## config.mk

```make
export PLATFORM = asap7
export DESIGN_NAME = sevenseg_scan_capture
export DESIGN_NICKNAME = d
export VERILOG_FILES = /design/src/rtl/sevenseg_pkg.sv /design/src/rtl/sevenseg_glyph_decode.sv /design/src/rtl/sevenseg_scan_capture.sv
export SDC_FILE = /design/constraint.sdc
export NUM_CORES = 1
export LEC_CHECK = 0
export BUFFER_PORTS_ARGS = -buffer_cell BUFx2_ASAP7_75t_R
export CAP_MARGIN = 0
export CORE_ASPECT_RATIO = 2
export CORE_MARGIN = 1.5
export CORE_UTILIZATION = 66
export CORNER = BC
export CTS_BUF_LIST = BUFx8_ASAP7_75t_R
export DETAILED_ROUTE_END_ITERATION = 8
export GPL_ROUTABILITY_DRIVEN = 0
export GPL_TIMING_DRIVEN = 0
export PLACE_DENSITY = 0.89
export SLEW_MARGIN = 20
export SYNTH_ARGS = -nofsm -noshare
export SYNTH_HDL_FRONTEND = slang
export SYNTH_SLANG_ARGS = --single-unit
export TNS_END_PERCENT = 20
```

## constraint.sdc

```tcl
# times in ps, capacitances in fF
create_clock -name clk -period 351 [get_ports clk]
set_input_delay 70.2 -clock clk [delete_from_list [all_inputs] [get_ports clk]]
set_output_delay 70.2 -clock clk [all_outputs]
set_load 5 [all_outputs]
```

## src/rtl/sevenseg_pkg.sv

```systemverilog
// Shared constants for the seven-segment scan path: active-low glyph table,
// scan FSM encoding and frame payload layout.
package sevenseg_pkg;

    localparam int unsigned DIGITS  = 4;
    localparam int unsigned CHAR_W  = 4;
    localparam int unsigned GLYPH_W = 7;
    localparam int unsigned SEG_W   = GLYPH_W + 1;

    // {a,b,c,d,e,f,g}, 0 = segment lit
    localparam logic [GLYPH_W-1:0] GLYPH_0 = 7'b0000001;
    localparam logic [GLYPH_W-1:0] GLYPH_1 = 7'b1001111;
    localparam logic [GLYPH_W-1:0] GLYPH_2 = 7'b0010010;
    localparam logic [GLYPH_W-1:0] GLYPH_3 = 7'b0000110;
    localparam logic [GLYPH_W-1:0] GLYPH_4 = 7'b1001100;
    localparam logic [GLYPH_W-1:0] GLYPH_5 = 7'b0100100;
    localparam logic [GLYPH_W-1:0] GLYPH_6 = 7'b0100000;
    localparam logic [GLYPH_W-1:0] GLYPH_7 = 7'b0001111;
    localparam logic [GLYPH_W-1:0] GLYPH_8 = 7'b0000000;
    localparam logic [GLYPH_W-1:0] GLYPH_9 = 7'b0000100;
    localparam logic [GLYPH_W-1:0] GLYPH_A = 7'b0001000;
    localparam logic [GLYPH_W-1:0] GLYPH_B = 7'b1100000;
    localparam logic [GLYPH_W-1:0] GLYPH_C = 7'b0110001;
    localparam logic [GLYPH_W-1:0] GLYPH_D = 7'b1000010;
    localparam logic [GLYPH_W-1:0] GLYPH_E = 7'b0110000;
    localparam logic [GLYPH_W-1:0] GLYPH_F = 7'b0111000;

    typedef enum logic [1:0] {
        ST_IDLE   = 2'd0,
        ST_SETTLE = 2'd1,
        ST_HOLD   = 2'd2
    } scan_state_e;

    typedef struct packed {
        logic [DIGITS-1:0]             dp;
        logic [DIGITS-1:0][CHAR_W-1:0] chars;
    } frame_t;

endpackage

```

## src/rtl/sevenseg_glyph_decode.sv

```systemverilog
// Maps an active-low a..g pattern back to its hex character; misses decode to 4'hF.
module sevenseg_glyph_decode
    import sevenseg_pkg::*;
(
    input  logic [GLYPH_W-1:0] pattern,
    output logic [CHAR_W-1:0]  value,
    output logic               hit
);

    always_comb begin
        value = 4'hF;
        hit   = 1'b1;
        case (pattern)
            GLYPH_0: value = 4'h0;
            GLYPH_1: value = 4'h1;
            GLYPH_2: value = 4'h2;
            GLYPH_3: value = 4'h3;
            GLYPH_4: value = 4'h4;
            GLYPH_5: value = 4'h5;
            GLYPH_6: value = 4'h6;
            GLYPH_7: value = 4'h7;
            GLYPH_8: value = 4'h8;
            GLYPH_9: value = 4'h9;
            GLYPH_A: value = 4'hA;
            GLYPH_B: value = 4'hB;
            GLYPH_C: value = 4'hC;
            GLYPH_D: value = 4'hD;
            GLYPH_E: value = 4'hE;
            GLYPH_F: value = 4'hF;
            default: hit   = 1'b0;
        endcase
    end

endmodule

```

## src/rtl/sevenseg_scan_capture.sv

```systemverilog
// Receive side of a 4-digit multiplexed seven-segment display: recovers one
// 16-bit frame per scan. Optional anode stall detector under SSCAP_TIMEOUT_EN.
module sevenseg_scan_capture
    import sevenseg_pkg::*;
#(
    parameter int unsigned SETTLE_CYC  = 16,
`ifdef SSCAP_TIMEOUT_EN
    parameter int unsigned TIMEOUT_CYC = 2**20,
`endif
    parameter int unsigned SYNC_STAGES = 2
) (
    input  logic                     clk,
    input  logic                     reset,
    input  logic [DIGITS-1:0]        an,
    input  logic [SEG_W-1:0]         seg,
    output logic [DIGITS*CHAR_W-1:0] frame_data,
    output logic [DIGITS-1:0]        frame_dp,
    output logic                     frame_valid,
    input  logic                     frame_ready,
    output logic                     glyph_err,
    output logic                     sel_err,
    output logic                     overrun,
    output logic                     stalled,
    input  logic                     err_clr
);

    localparam int unsigned       CNT_W    = (SETTLE_CYC > 1) ? $clog2(SETTLE_CYC) : 1;
    localparam logic [CNT_W-1:0]  CNT_LAST = CNT_W'(SETTLE_CYC - 1);
    localparam logic [CNT_W-1:0]  CNT_MAX  = '1;

    logic [SYNC_STAGES-1:0][DIGITS-1:0] an_sync;
    logic [SYNC_STAGES-1:0][SEG_W-1:0]  seg_sync;
    logic [DIGITS-1:0] sa, sa_q;
    logic [SEG_W-1:0]  ss, ss_q;
    logic              sa_changed, changed, blank, sel_one;

    scan_state_e       state, state_next;
    logic [CNT_W-1:0]  stab_cnt;
    logic              cnt_clr, cnt_inc, sample;

    frame_t            cap;
    logic [DIGITS-1:0] mask;
    logic              mask_full, load;
    logic [CHAR_W-1:0] dec_value;
    logic              dec_hit;
    logic              glyph_set, sel_set, over_set;

    // Input synchronizers; idle level is all-ones (nothing lit)
    always_ff @(posedge clk or negedge reset) begin
        if (!reset) begin
            an_sync  <= '1;
            seg_sync <= '1;
            sa_q     <= '1;
            ss_q     <= '1;
        end else begin
            an_sync  <= {an_sync[SYNC_STAGES-2:0], an};
            seg_sync <= {seg_sync[SYNC_STAGES-2:0], seg};
            sa_q     <= sa;
            ss_q     <= ss;
        end
    end

    assign sa         = an_sync[SYNC_STAGES-1];
    assign ss         = seg_sync[SYNC_STAGES-1];
    assign sa_changed = (sa != sa_q);
    assign changed    = sa_changed || (ss != ss_q);
    assign blank      = &sa;
    assign sel_one    = $onehot(~sa);

    always_ff @(posedge clk or negedge reset) begin
        if (!reset) state <= ST_IDLE;
        else        state <= state_next;
    end

    always_comb begin
        state_next = state;
        case (state)
            ST_IDLE:   if (!blank) state_next = ST_SETTLE;
            ST_SETTLE: begin
                if (blank)                               state_next = ST_IDLE;
                else if (!changed && stab_cnt == CNT_LAST) state_next = ST_HOLD;
            end
            ST_HOLD:   if (sa_changed || blank) state_next = ST_IDLE;
            default:   state_next = ST_IDLE;
        endcase
    end

    always_comb begin
        cnt_clr = 1'b0;
        cnt_inc = 1'b0;
        sample  = 1'b0;
        case (state)
            ST_IDLE:   cnt_clr = 1'b1;
            ST_SETTLE: begin
                if (changed)                    cnt_clr = 1'b1;
                else if (stab_cnt == CNT_LAST)  sample  = 1'b1;
                else                            cnt_inc = 1'b1;
            end
            default: ;
        endcase
    end

    sevenseg_glyph_decode u_decode (
        .pattern (ss[SEG_W-1:1]),
        .value   (dec_value),
        .hit     (dec_hit)
    );

    assign mask_full = &mask;
    assign load      = mask_full && (!frame_valid || frame_ready);
    assign glyph_set = sample && sel_one && !dec_hit;
    assign sel_set   = sample && !sel_one;
    assign over_set  = mask_full && frame_valid && !frame_ready;

    // Capture store, frame handoff and sticky error flags (a new error beats err_clr)
    always_ff @(posedge clk or negedge reset) begin
        if (!reset) begin
            stab_cnt    <= '0;
            cap         <= '0;
            mask        <= '0;
            frame_data  <= '0;
            frame_dp    <= '0;
            frame_valid <= 1'b0;
            glyph_err   <= 1'b0;
            sel_err     <= 1'b0;
            overrun     <= 1'b0;
        end else begin
            if (cnt_clr)                           stab_cnt <= '0;
            else if (cnt_inc && stab_cnt != CNT_MAX) stab_cnt <= stab_cnt + CNT_W'(1);

            if (mask_full) mask <= '0;
            if (sample && sel_one) begin
                for (int unsigned k = 0; k < DIGITS; k++) begin
                    if (!sa[k]) begin
                        cap.chars[k] <= dec_value;
                        cap.dp[k]    <= ~ss[0];
                        mask[k]      <= 1'b1;
                    end
                end
            end

            if (load) begin
                frame_data  <= cap.chars;
                frame_dp    <= cap.dp;
                frame_valid <= 1'b1;
            end else if (frame_valid && frame_ready) begin
                frame_valid <= 1'b0;
            end

            glyph_err <= glyph_set | (glyph_err & ~err_clr);
            sel_err   <= sel_set   | (sel_err   & ~err_clr);
            overrun   <= over_set  | (overrun   & ~err_clr);
        end
    end

`ifdef SSCAP_TIMEOUT_EN
    localparam int unsigned      TO_W   = $clog2(TIMEOUT_CYC + 1);
    localparam logic [TO_W-1:0]  TO_MAX = TO_W'(TIMEOUT_CYC);
    logic [TO_W-1:0] to_cnt;

    // Anode activity watchdog; purely informational, never blocks capture
    always_ff @(posedge clk or negedge reset) begin
        if (!reset) begin
            to_cnt  <= '0;
            stalled <= 1'b0;
        end else if (sa_changed) begin
            to_cnt  <= '0;
            stalled <= 1'b0;
        end else if (to_cnt == TO_MAX) begin
            stalled <= 1'b1;
        end else begin
            to_cnt  <= to_cnt + TO_W'(1);
        end
    end
`else
    assign stalled = 1'b0;
`endif

endmodule

```

# == Word-level counts from Yosys, hierarchy flattened ==
# Index checks and enable logic that the tools add are counted.
# W data, S select, Z words.
# classes
n_addsub,4
eq_ne,25
mux,25
bitwise_logic,13
reduce_logical,29
# op_table
op,count
$pmux W4 S15,1
$eq A7 B6 Y1 const B,5
$eq A7 B7 Y1 const B,4
$mux W4,4
$reduce_or A16 Y1,1
$eq A7 B3 Y1 const B,2
$eq A7 B4 Y1 const B,2
$mux W1,14
$logic_and A1 B1 Y1,9
$mux W2,4
$ne A8 B8 Y1,1
$reduce_and A2 Y1,4
$reduce_and A4 Y1,2
$eq A7 B1 Y1 const B,1
$eq A7 B5 Y1 const B,1
$logic_not A7 Y1,1
$not A1 Y1,6
$pmux W2 S3,1
$logic_not A1 Y1,5
$add A1 B1 Y2,2
$add A4 B1 Y4 const B,1
$eq A4 B4 Y1 const B,1
$ne A2 B2 Y1 const B,2
$ne A4 B4 Y1,1
14 further kinds,21
# word_totals
ff_bits,90
inputBits,16
out_inout_bits,25
word_cells,119

# == Depth between registers and ports, before layout ==
# Gate-level depths: netlist of the first run.
# logic_depth
depth_word,7
ltp_mapped,8
depth_no_buf,6

# == By module ==
# A second synthesis of the first run with hierarchy kept.
# hier_totals
hier_cells,381
hier_area_um2,60.522
# by_module_without_submodules
mod,n_inst,cells_per_inst,area_per_inst_um2,seq_area_each_um2
sevenseg_scan_capture,1,321,54.310,34.117
sevenseg_glyph_decode,1,60,6.211,0.000

# == Worst setup path before layout of the first run ==
# Ideal clock, no wire load.
# synth_path
path_kind,register to register
startpoint,"reg an_sync, in the netlist sa[0]"
endpoint,reg cap[19] in the netlist's numbering
setup_time_ps,14.7
arrival_ps,200.9
t_required_ps,336.3
setup_slack_ps,135.4
stages_incl_launch_ff,8
path_buffers,1
period_less_slack_ps,215.6
cell_sequence,DFFASRHQNx1 XNOR2x2 AND4x1 NAND3x2 OR5x1 BUFx6f NAND2x1 OA21x2
# synth_between
elab_chain_cells,6
elab_cells_between_ends,10
classes_between,add/sub: 2; eq/ne: 2; mux: 2; bitwise: 1; reduce/logical: 3
# synth_lines
element,line,text
"start, declared",sevenseg_scan_capture.sv:31,logic [SYNC_STAGES-1:0][DIGITS-1:0] an_sync;
"start signal, assigned",sevenseg_scan_capture.sv:56,"an_sync <= {an_sync[SYNC_STAGES-2:0], an};"
$not A4 Y4 or $ne A4 B4 Y1 (tied branches),"sevenseg_scan_capture.sv:68, sevenseg_scan_capture.sv:65",
$add A1 B1 Y2 (implied by the code) or $logic_or A1 B1 Y1 (tied branches),"sevenseg_scan_capture.sv:68, sevenseg_scan_capture.sv:66",
$add A2 B2 Y3 (implied by the code) or $mux W1 (tied branches),"sevenseg_scan_capture.sv:68, sevenseg_scan_capture.sv:95",
$eq A3 B1 Y1 or $mux W1 (tied branches),"sevenseg_scan_capture.sv:68, sevenseg_scan_capture.sv:92",
$logic_and A1 B1 Y1 *,sevenseg_scan_capture.sv:132,if (sample && sel_one) begin
$reduce_and A2 Y1 (no source line) *,n/a,
"end, declared",sevenseg_scan_capture.sv:41,frame_t cap;
# Mark *: on every way between the ends. The rest lies on a longest branch, timed or not.
# A chain may end at the register's enable or synchronous reset.

# == Worst setup path after layout of the first run ==
# layout_path
startpoint,"reg seg_sync, in the netlist ss[4]"
endpoint,reg cap[19] in the netlist's numbering
# layout_between
elab_chain_cells,6
# layout_lines
element,line,text
"start, declared",sevenseg_scan_capture.sv:32,logic [SYNC_STAGES-1:0][SEG_W-1:0] seg_sync;
"start signal, assigned",sevenseg_scan_capture.sv:57,"seg_sync <= {seg_sync[SYNC_STAGES-2:0], seg};"
$ne A8 B8 Y1,sevenseg_scan_capture.sv:66,assign changed = sa_changed || (ss != ss_q);
$logic_or A1 B1 Y1,sevenseg_scan_capture.sv:66,
$mux W1,sevenseg_scan_capture.sv:95,if (changed) cnt_clr = 1'b1;
$mux W1,sevenseg_scan_capture.sv:92,case (state)
$logic_and A1 B1 Y1,sevenseg_scan_capture.sv:132,
$reduce_and A2 Y1 (no source line),n/a,
# No other way between the ends.

==> run_results.csv, run 1 <==
group,metric,value,unit
outcome,status,"finished, final reports clean",
power,ir_drop,0.002277,V
sta,fmax,4302,MHz
finish,final_layout_size_suffix_gt1_share,29.23,%
worst_setup_path,required,378,ps
cts,cts_max_level,3,
synthesis,synthXorXnorAreaFrac,3.697,%
worst_setup_path,startpoint_type,"flip-flop",
detailed_routing,drc_errors,0,
sta,worstMarginPinSlew,77.30,ps
worst_setup_path,cp_max_fo,10,
sta,setup_viol,0,
sta,maxSlewViolCount,0,
grt,grt_first_pass_wirelength,1564,um
sta,period_needed,232.5,ps
floorplanning,fp-row-count,48,
synthesis,yosysTopAreaCell,"DFFASRHQNx1",
sta,worst_slack,118.5,ps
synthesis,yosys.area.top_type_share,58.85,%
synthesis,synthDistinctLibCells,33,
cts,cts_buffers,9,
power,leakagePower,32.07,nW
synthesis,avgSynthCellArea,0.1652,um2
sta,hold_viol,0,
grt,grt_max_degree,37,
synthesis,synthSimpleGateAreaFrac,17.38,%
worst_setup_path,path_delay_family,"simple AND/OR/NAND/NOR gates",
synthesis,syn_inst,351,
detailed_routing,dr.pass1.iters,4,
placement,dp_slack,124.4,ps
floorplanning,core,85.38,um2
power,comb_power_share,12.8,%
placement,io_buffers,39,
sta,max-slew-margin-rel,75.85,%
floorplanning,die_h,16.25,um
power,p_seq_share,46.0,%
synthesis,syn_area,57.97,um2
synthesis,yosysSeqAreaShare,58.85,%
sta,grt_setup_unrepaired,"no",
detailed_routing,antenna_left,0,
detailed_routing,vias,3572,
synthesis,yosys-top-cells-area,"DFFASRHQNx1, OA21x2, NAND2x1, INVx1, XNOR2x2",
floorplanning,start_util,67.90,%
placement,postPlaceCellArea,68.16,um2
cts,clock-sinks,90,
detailed_routing,routedWlPerCell,1.600,um
finish,area_delta_synth_final,21.10,%
cts,root_buffer,"BUFx8",
finish,stdcell_area,70.20,um2
job,drv_cap,0,
grt,grtUsageTotal,7.835,%
power,pwr-share-clk,41.3,%
detailed_routing,drtIter0Drc,43,
power,power,0.6287,mW
floorplanning,io_pins,41,
worst_setup_path,crit_chain,"XNOR2x2 > AND4x2 > NAND3x2 > OR5x1 > BUFx6f > NAND2x1 > OA21x2",
detailed_routing,vias_per_cell,6.034,
grt,grt-ovfl-total,0,
finish,fin_cells,592,
hold_path,hold_class,"in2reg",
worst_setup_path,critical_path_arrival,260,ps
cts,clk_pin_slew,13,ps
power,power_per_cell_area,8956,nW/um2
floorplanning,die_w,9.626,um
placement,hpwl,731.5,um
power,p_int,0.4468,mW
sta,period_share,66.23,%
finish,finalCoreUtilization,82.22,%
worst_setup_path,cp_slowest_stage_delay,57,ps
cts,cts_tree,"built",
sta,hold_ws,27.39,ps
finish,fin_nets,508,
cts,clkLatencyLatePin,41,ps
floorplanning,dieArea,156.4,um2
worst_setup_path,path_buf_inv,1,
cts,cts_setup_buffers,0,
cts,cts_buffer_depth,2,
synthesis,synthAdderAreaFrac,0,%
power,p_sw_share,28.92,%
sta,tns,0,ps
power,power_switching,0.1819,mW
detailed_routing,postRouteWirelength,947,um
finish,diodes,0,
worst_setup_path,rrSetupSlack,119,ps
worst_setup_path,crit_path_end_kind,"flip-flop",
sta,fin_worst_skew,2.455,ps
synthesis,synth-compound-area-share,12.93,%
grt,first_global_vias,3428,
worst_setup_path,crit_type,"reg2reg",
synthesis,yosysWarnings,1,
cts,post_cts_resized,0,
worst_setup_path,cp_slowest_cell,"DFFASRHQNx1",
cts,ctsHoldBuffers,0,
placement,dp.cells,577,
synthesis,synth_comb_area_leader,"simple AND/OR/NAND/NOR gates",
synthesis,ys_seq_elements,90,
==> per-layer routing <==
layer	up-vias	share of wire (%)	wire, um	global-route usage, %
M1	1331	-	-	-
M2	2011	29	279	13.88
M3	199	60	565	18.78
M4	31	8.6	81	2.755
M5	0	2.3	22	2.267
M6	0	0	0	0
M7	-	0	0	0
==> Yosys cell counts (all sizes together) <==
cell / n
AO22: 2
AND2: 7
AOI221: 1
OR4: 6
XOR2: 1
OA211: 4
XNOR2: 12
OR2: 4
OR3: 6
OA21: 44
NAND3: 1
AO31: 1
NOR2: 8
INV: 57
OAI21: 4
AO21: 7
AND3: 7
DFFASRHQN: 90
TIEHI: 1
OR5: 8
BUF: 16
TIELO: 1
AND5: 5
AO32: 2
NAND2: 45
AOI211: 3
AND4: 8
==> path summary, 6_finish.rpt <==
path                              from       endpoint  cells past startpoint
min in group asynchronous        reset  frame_data[8]                      1
max reg2reg                      ss[4]        cap[19]                      7
min                              an[0]     an_sync[0]                      1
max                              ss[4]        cap[19]                      7
max in group asynchronous        reset    seg_sync[6]                      3
min reg2reg                seg_sync[7]          ss[7]                      1
==> power groups by stage <==
stage	Combinational, mW	Clock (mW)	Sequential (mW)
after global placement	0.0751	0	0.295
after CTS	0.0796	0.262	0.289
final	0.0802	0.260	0.289
after floorplan	0.0545	0	0.294
after detailed placement	0.0792	0	0.295
after global routing	0.0841	0.271	0.289
==> area by class of cell <==
cell class | count | area [um2]
Sequential cell | 90 | 34.12
Multi-Input combinational cell | 186 | 19.71
Fill cell | 385 | 15.18
Tie cell | 91 | 3.980
Timing Repair Buffer | 41 | 3.499
Tap cell | 96 | 2.799
Inverter | 57 | 2.508
Clock buffer | 10 | 1.750
Buffer | 16 | 1.545
Clock inverter | 5 | 0.2916
==> layout by cell type, fill, tap and decap left out, types with 2 or more instances in the layout <==
cell type	synthesis	layout
NAND2x1	45	45
AO22x1	2	2
AOI211x1	3	3
BUFx6f	5	5
OA21x2	44	44
DFFASRHQNx1	90	90
INVx2	1	2
OA211x2	4	4
AND5x1	5	5
AND3x1	7	7
BUFx2	10	48
OR4x1	6	6
AND4x2	5	5
OAI21x1	4	4
AO21x1	7	7
OR2x2	3	3
NOR2x1	8	8
AND4x1	3	3
XNOR2x1	4	4
OR5x1	8	8
BUFx8	0	10
AND2x2	7	7
XNOR2x2	8	8
AO32x1	2	2
BUFx16f	0	2
INVx1	56	59
BUFx3	1	2
OR3x1	6	6
TIEHIx1	1	90
==> cell families after synthesis <==
logic type / after synthesis
buffers and inverters: 73
DFF: 90
xor gates and xnor gates: 13
and+or+nand+nor: 105
other: 2
AOI/OAI and AO/OA: 68
==> worst reg2reg max path: stages (launching register included) <==
cell and delay, ps:
DFFASRHQNx1 57, XNOR2x2 26, AND4x2 32, NAND3x2 13
OR5x1 42, BUFx6f 21, NAND2x1 11, OA21x2 17
==> flip-flops by register name, summed over array words and instances, names as in the netlist, 2 cells and up <==
name and count:
state 2, an_sync 4, frame_data 16, sa_q 4
seg_sync 8, ss 8, cap 20, sa 4
frame_dp 4, mask 4, ss_q 8, stab_cnt 4
Note: power is estimated with default switching activity, not from simulation.
==> run 2: changes to the inputs <==
--- a/config.mk
+++ b/config.mk
@@ -9,13 +9,13 @@
 export CAP_MARGIN = 0
 export CORE_ASPECT_RATIO = 2
 export CORE_MARGIN = 1.5
-export CORE_UTILIZATION = 66
+export CORE_UTILIZATION = 55
 export CORNER = BC
 export CTS_BUF_LIST = BUFx8_ASAP7_75t_R
 export DETAILED_ROUTE_END_ITERATION = 8
 export GPL_ROUTABILITY_DRIVEN = 0
 export GPL_TIMING_DRIVEN = 0
-export PLACE_DENSITY = 0.89
+export PLACE_DENSITY = 0.79
 export SLEW_MARGIN = 20
 export SYNTH_ARGS = -nofsm -noshare
 export SYNTH_HDL_FRONTEND = slang
==> constraint.sdc (replaced) <==
# times in ps, capacitances in fF
create_clock -name clk -period 210 [get_ports clk]
set_input_delay 42 -clock clk [delete_from_list [all_inputs] [get_ports clk]]
set_output_delay 42 -clock clk [all_outputs]
set_load 5 [all_outputs]
==> run 2 against run 1 <==
Net effect: the flow now finishes with violations (negative setup slack); power is 70% higher; cell area is 5.1% higher; routed wire length is 4.5% higher; clock power is 67% higher; final cell count is 7.1% higher.
==> run_results.csv, run 2 (synthesis gave the netlist of run 1 again) <==
group,metric,value,unit
power,leakagePower,35.62,nW
finish,final_cell_mix,"DFFASRHQNx1, TIEHIx1, INVx1",
finish,largest_reg_flops,20,
finish,top_regs,"cap: 20 flops, frame_data: 16 flops",
detailed_routing,drtIter0Drc,69,
sta,worstMarginPinSlew,72.61,ps
floorplanning,die_h,17.52,um
finish,area_delta_synth_final,27.31,%
sta,fin_worst_skew,3.159,ps
detailed_routing,dr.pass1.iters,2,
cts,cts_buffers,9,
sta,setup_viol,7,
detailed_routing,antenna_left,0,
power,ir_drop,0.005132,V
outcome,violations,"negative setup slack",
worst_setup_path,crit_type,"reg2reg",
cts,cts_tree,"built",
floorplanning,die_w,10.26,um
floorplanning,fp-row-count,53,
worst_setup_path,required,237,ps
detailed_routing,postRouteWirelength,990,um
sta,hold_ws,5.413,ps
detailed_routing,routedWlPerCell,1.562,um
floorplanning,start_util,55.98,%
worst_setup_path,r2r_start,"ss[1]",
finish,diodes,0,
sta,grt_setup_unrepaired,"yes",
sta,max-slew-margin-rel,77.31,%
grt,grt_util_m3,17.12,%
finish,top_register,"cap",
sta,hold_viol,0,
cts,clkLatencyLatePin,42,ps
worst_setup_path,startpoint,"ss[1]",
grt,grt_max_degree,37,
cts,root_buffer,"BUFx8",
grt,grtUsageTotal,7.122,%
sta,worst_slack,-2.210,ps
detailed_routing,vias,3720,
floorplanning,io_pins,41,
grt,first_global_vias,3549,
outcome,status,"finished with violations",
placement,hpwl,744,um
power,power,1.067,mW
cts,clk_pin_slew,14,ps
sta,maxSlewViolCount,0,
hold_path,hold_class,"in2async",
grt,grt-ovfl-total,0,
cts,clock-sinks,90,
finish,finalCoreUtilization,71.28,%
finish,multiInputGateArea,20.02,um2
grt,gr-usage-m2,12.90,%
cts,cts_max_level,3,
floorplanning,dieArea,179.7,um2
finish,n_fill_cell,516,
floorplanning,core,103.5,um2
sta,tns,-6.646,ps
grt,use_m4,2.254,%
sta,fmax,4712,MHz
finish,register_area,34.12,um2
worst_setup_path,crit_path_end_kind,"flip-flop",
finish,final_layout_size_suffix_gt1_share,35.23,%
finish,fin_cells,634,
power,power_per_cell_area,14450,nW/um2
worst_setup_path,critical_path_arrival,239,ps
worst_setup_path,startpoint_type,"flip-flop",
worst_setup_path,cp_max_fo,5,
cts,cts_buffer_depth,2,
finish,fin_nets,539,
sta,period_needed,212.2,ps
job,drv_cap,0,
placement,io_buffers,39,
grt,grt_first_pass_wirelength,1634,um
placement,dp.cells,587,
sta,period_share,101.1,%
grt,grt_busiest_layer,"M3",
detailed_routing,drc_errors,0,
detailed_routing,vias_per_cell,5.868,
==> run 2: area by class of cell <==
type | instances | share of cell area (%)
inverters | 57 | 3.457
multi-input cells | 186 | 27.12
clock buffers | 10 | 2.371
plain buffers | 16 | 2.410
flip-flops and latches | 90 | 46.23
clock inverters | 6 | 0.4346
repair buffers | 72 | 8.396
tie cells | 91 | 5.393
well taps | 106 | 4.188
==> run 2: path summary, 6_finish.rpt <==
path | slack, ps | cells after the start | endpoint
worst max-delay path | -2 | 7 | cap[14]
worst min-delay path | 5 | 1 | frame_data[15]
worst max register to register | -2 | 7 | cap[14]
worst min register to register | 30 | 1 | ss[6]
max in group asynchronous | 123 | 2 | seg_sync[4]
min in group clk | 11 | 2 | an_sync[0]
==> run 2: power by group <==
part           leakage (nW)  internal [mW]  switching, mW  total [mW]
logic                  23.9         0.0646         0.0876       0.152
clock network          1.69          0.224          0.210       0.434
registers              10.1          0.471        0.00948       0.480
==> run 2: through the flow <==
| step | setup slack (ps) | instance area (um2) |
|---|---|---|
| 2_1_floorplan | -0.9074 | 61.88 |
| 4_1_cts | -3.405 | 73.54 |
| 5_1_grt | -7.148 | 73.80 |
| 3_3_place_gp | -17.18 | 67.81 |
| 3_5_place_dp | -17.58 | 68.47 |
| 6_report | -2.210 | 73.80 |
==> run 2: routing by layer <==
layer	wire length [um]	share of wire (%)
M2	300	30
M3	598	60
M5	23	2.3
M4	67	6.8
M7	0	0
M6	0	0
==> run 2: repair_timing <==
item,CTS,global route
cloned,1,0
pin swaps,11,6
setup buffers,17,1
hold buffers,12,0
gates resized for setup,16,7
endpoints found under the setup margin,25,21
endpoints found under the hold margin,12,0
==> run 2: critical path: stages (launching register included) <==
cell and delay (ps):
DFFASRHQNx1 50, XNOR2x2 24, AND4x2 31, NAND3x2 12
OR5x1 35, BUFx6f 19, NAND2x1 8, OA21x2 17
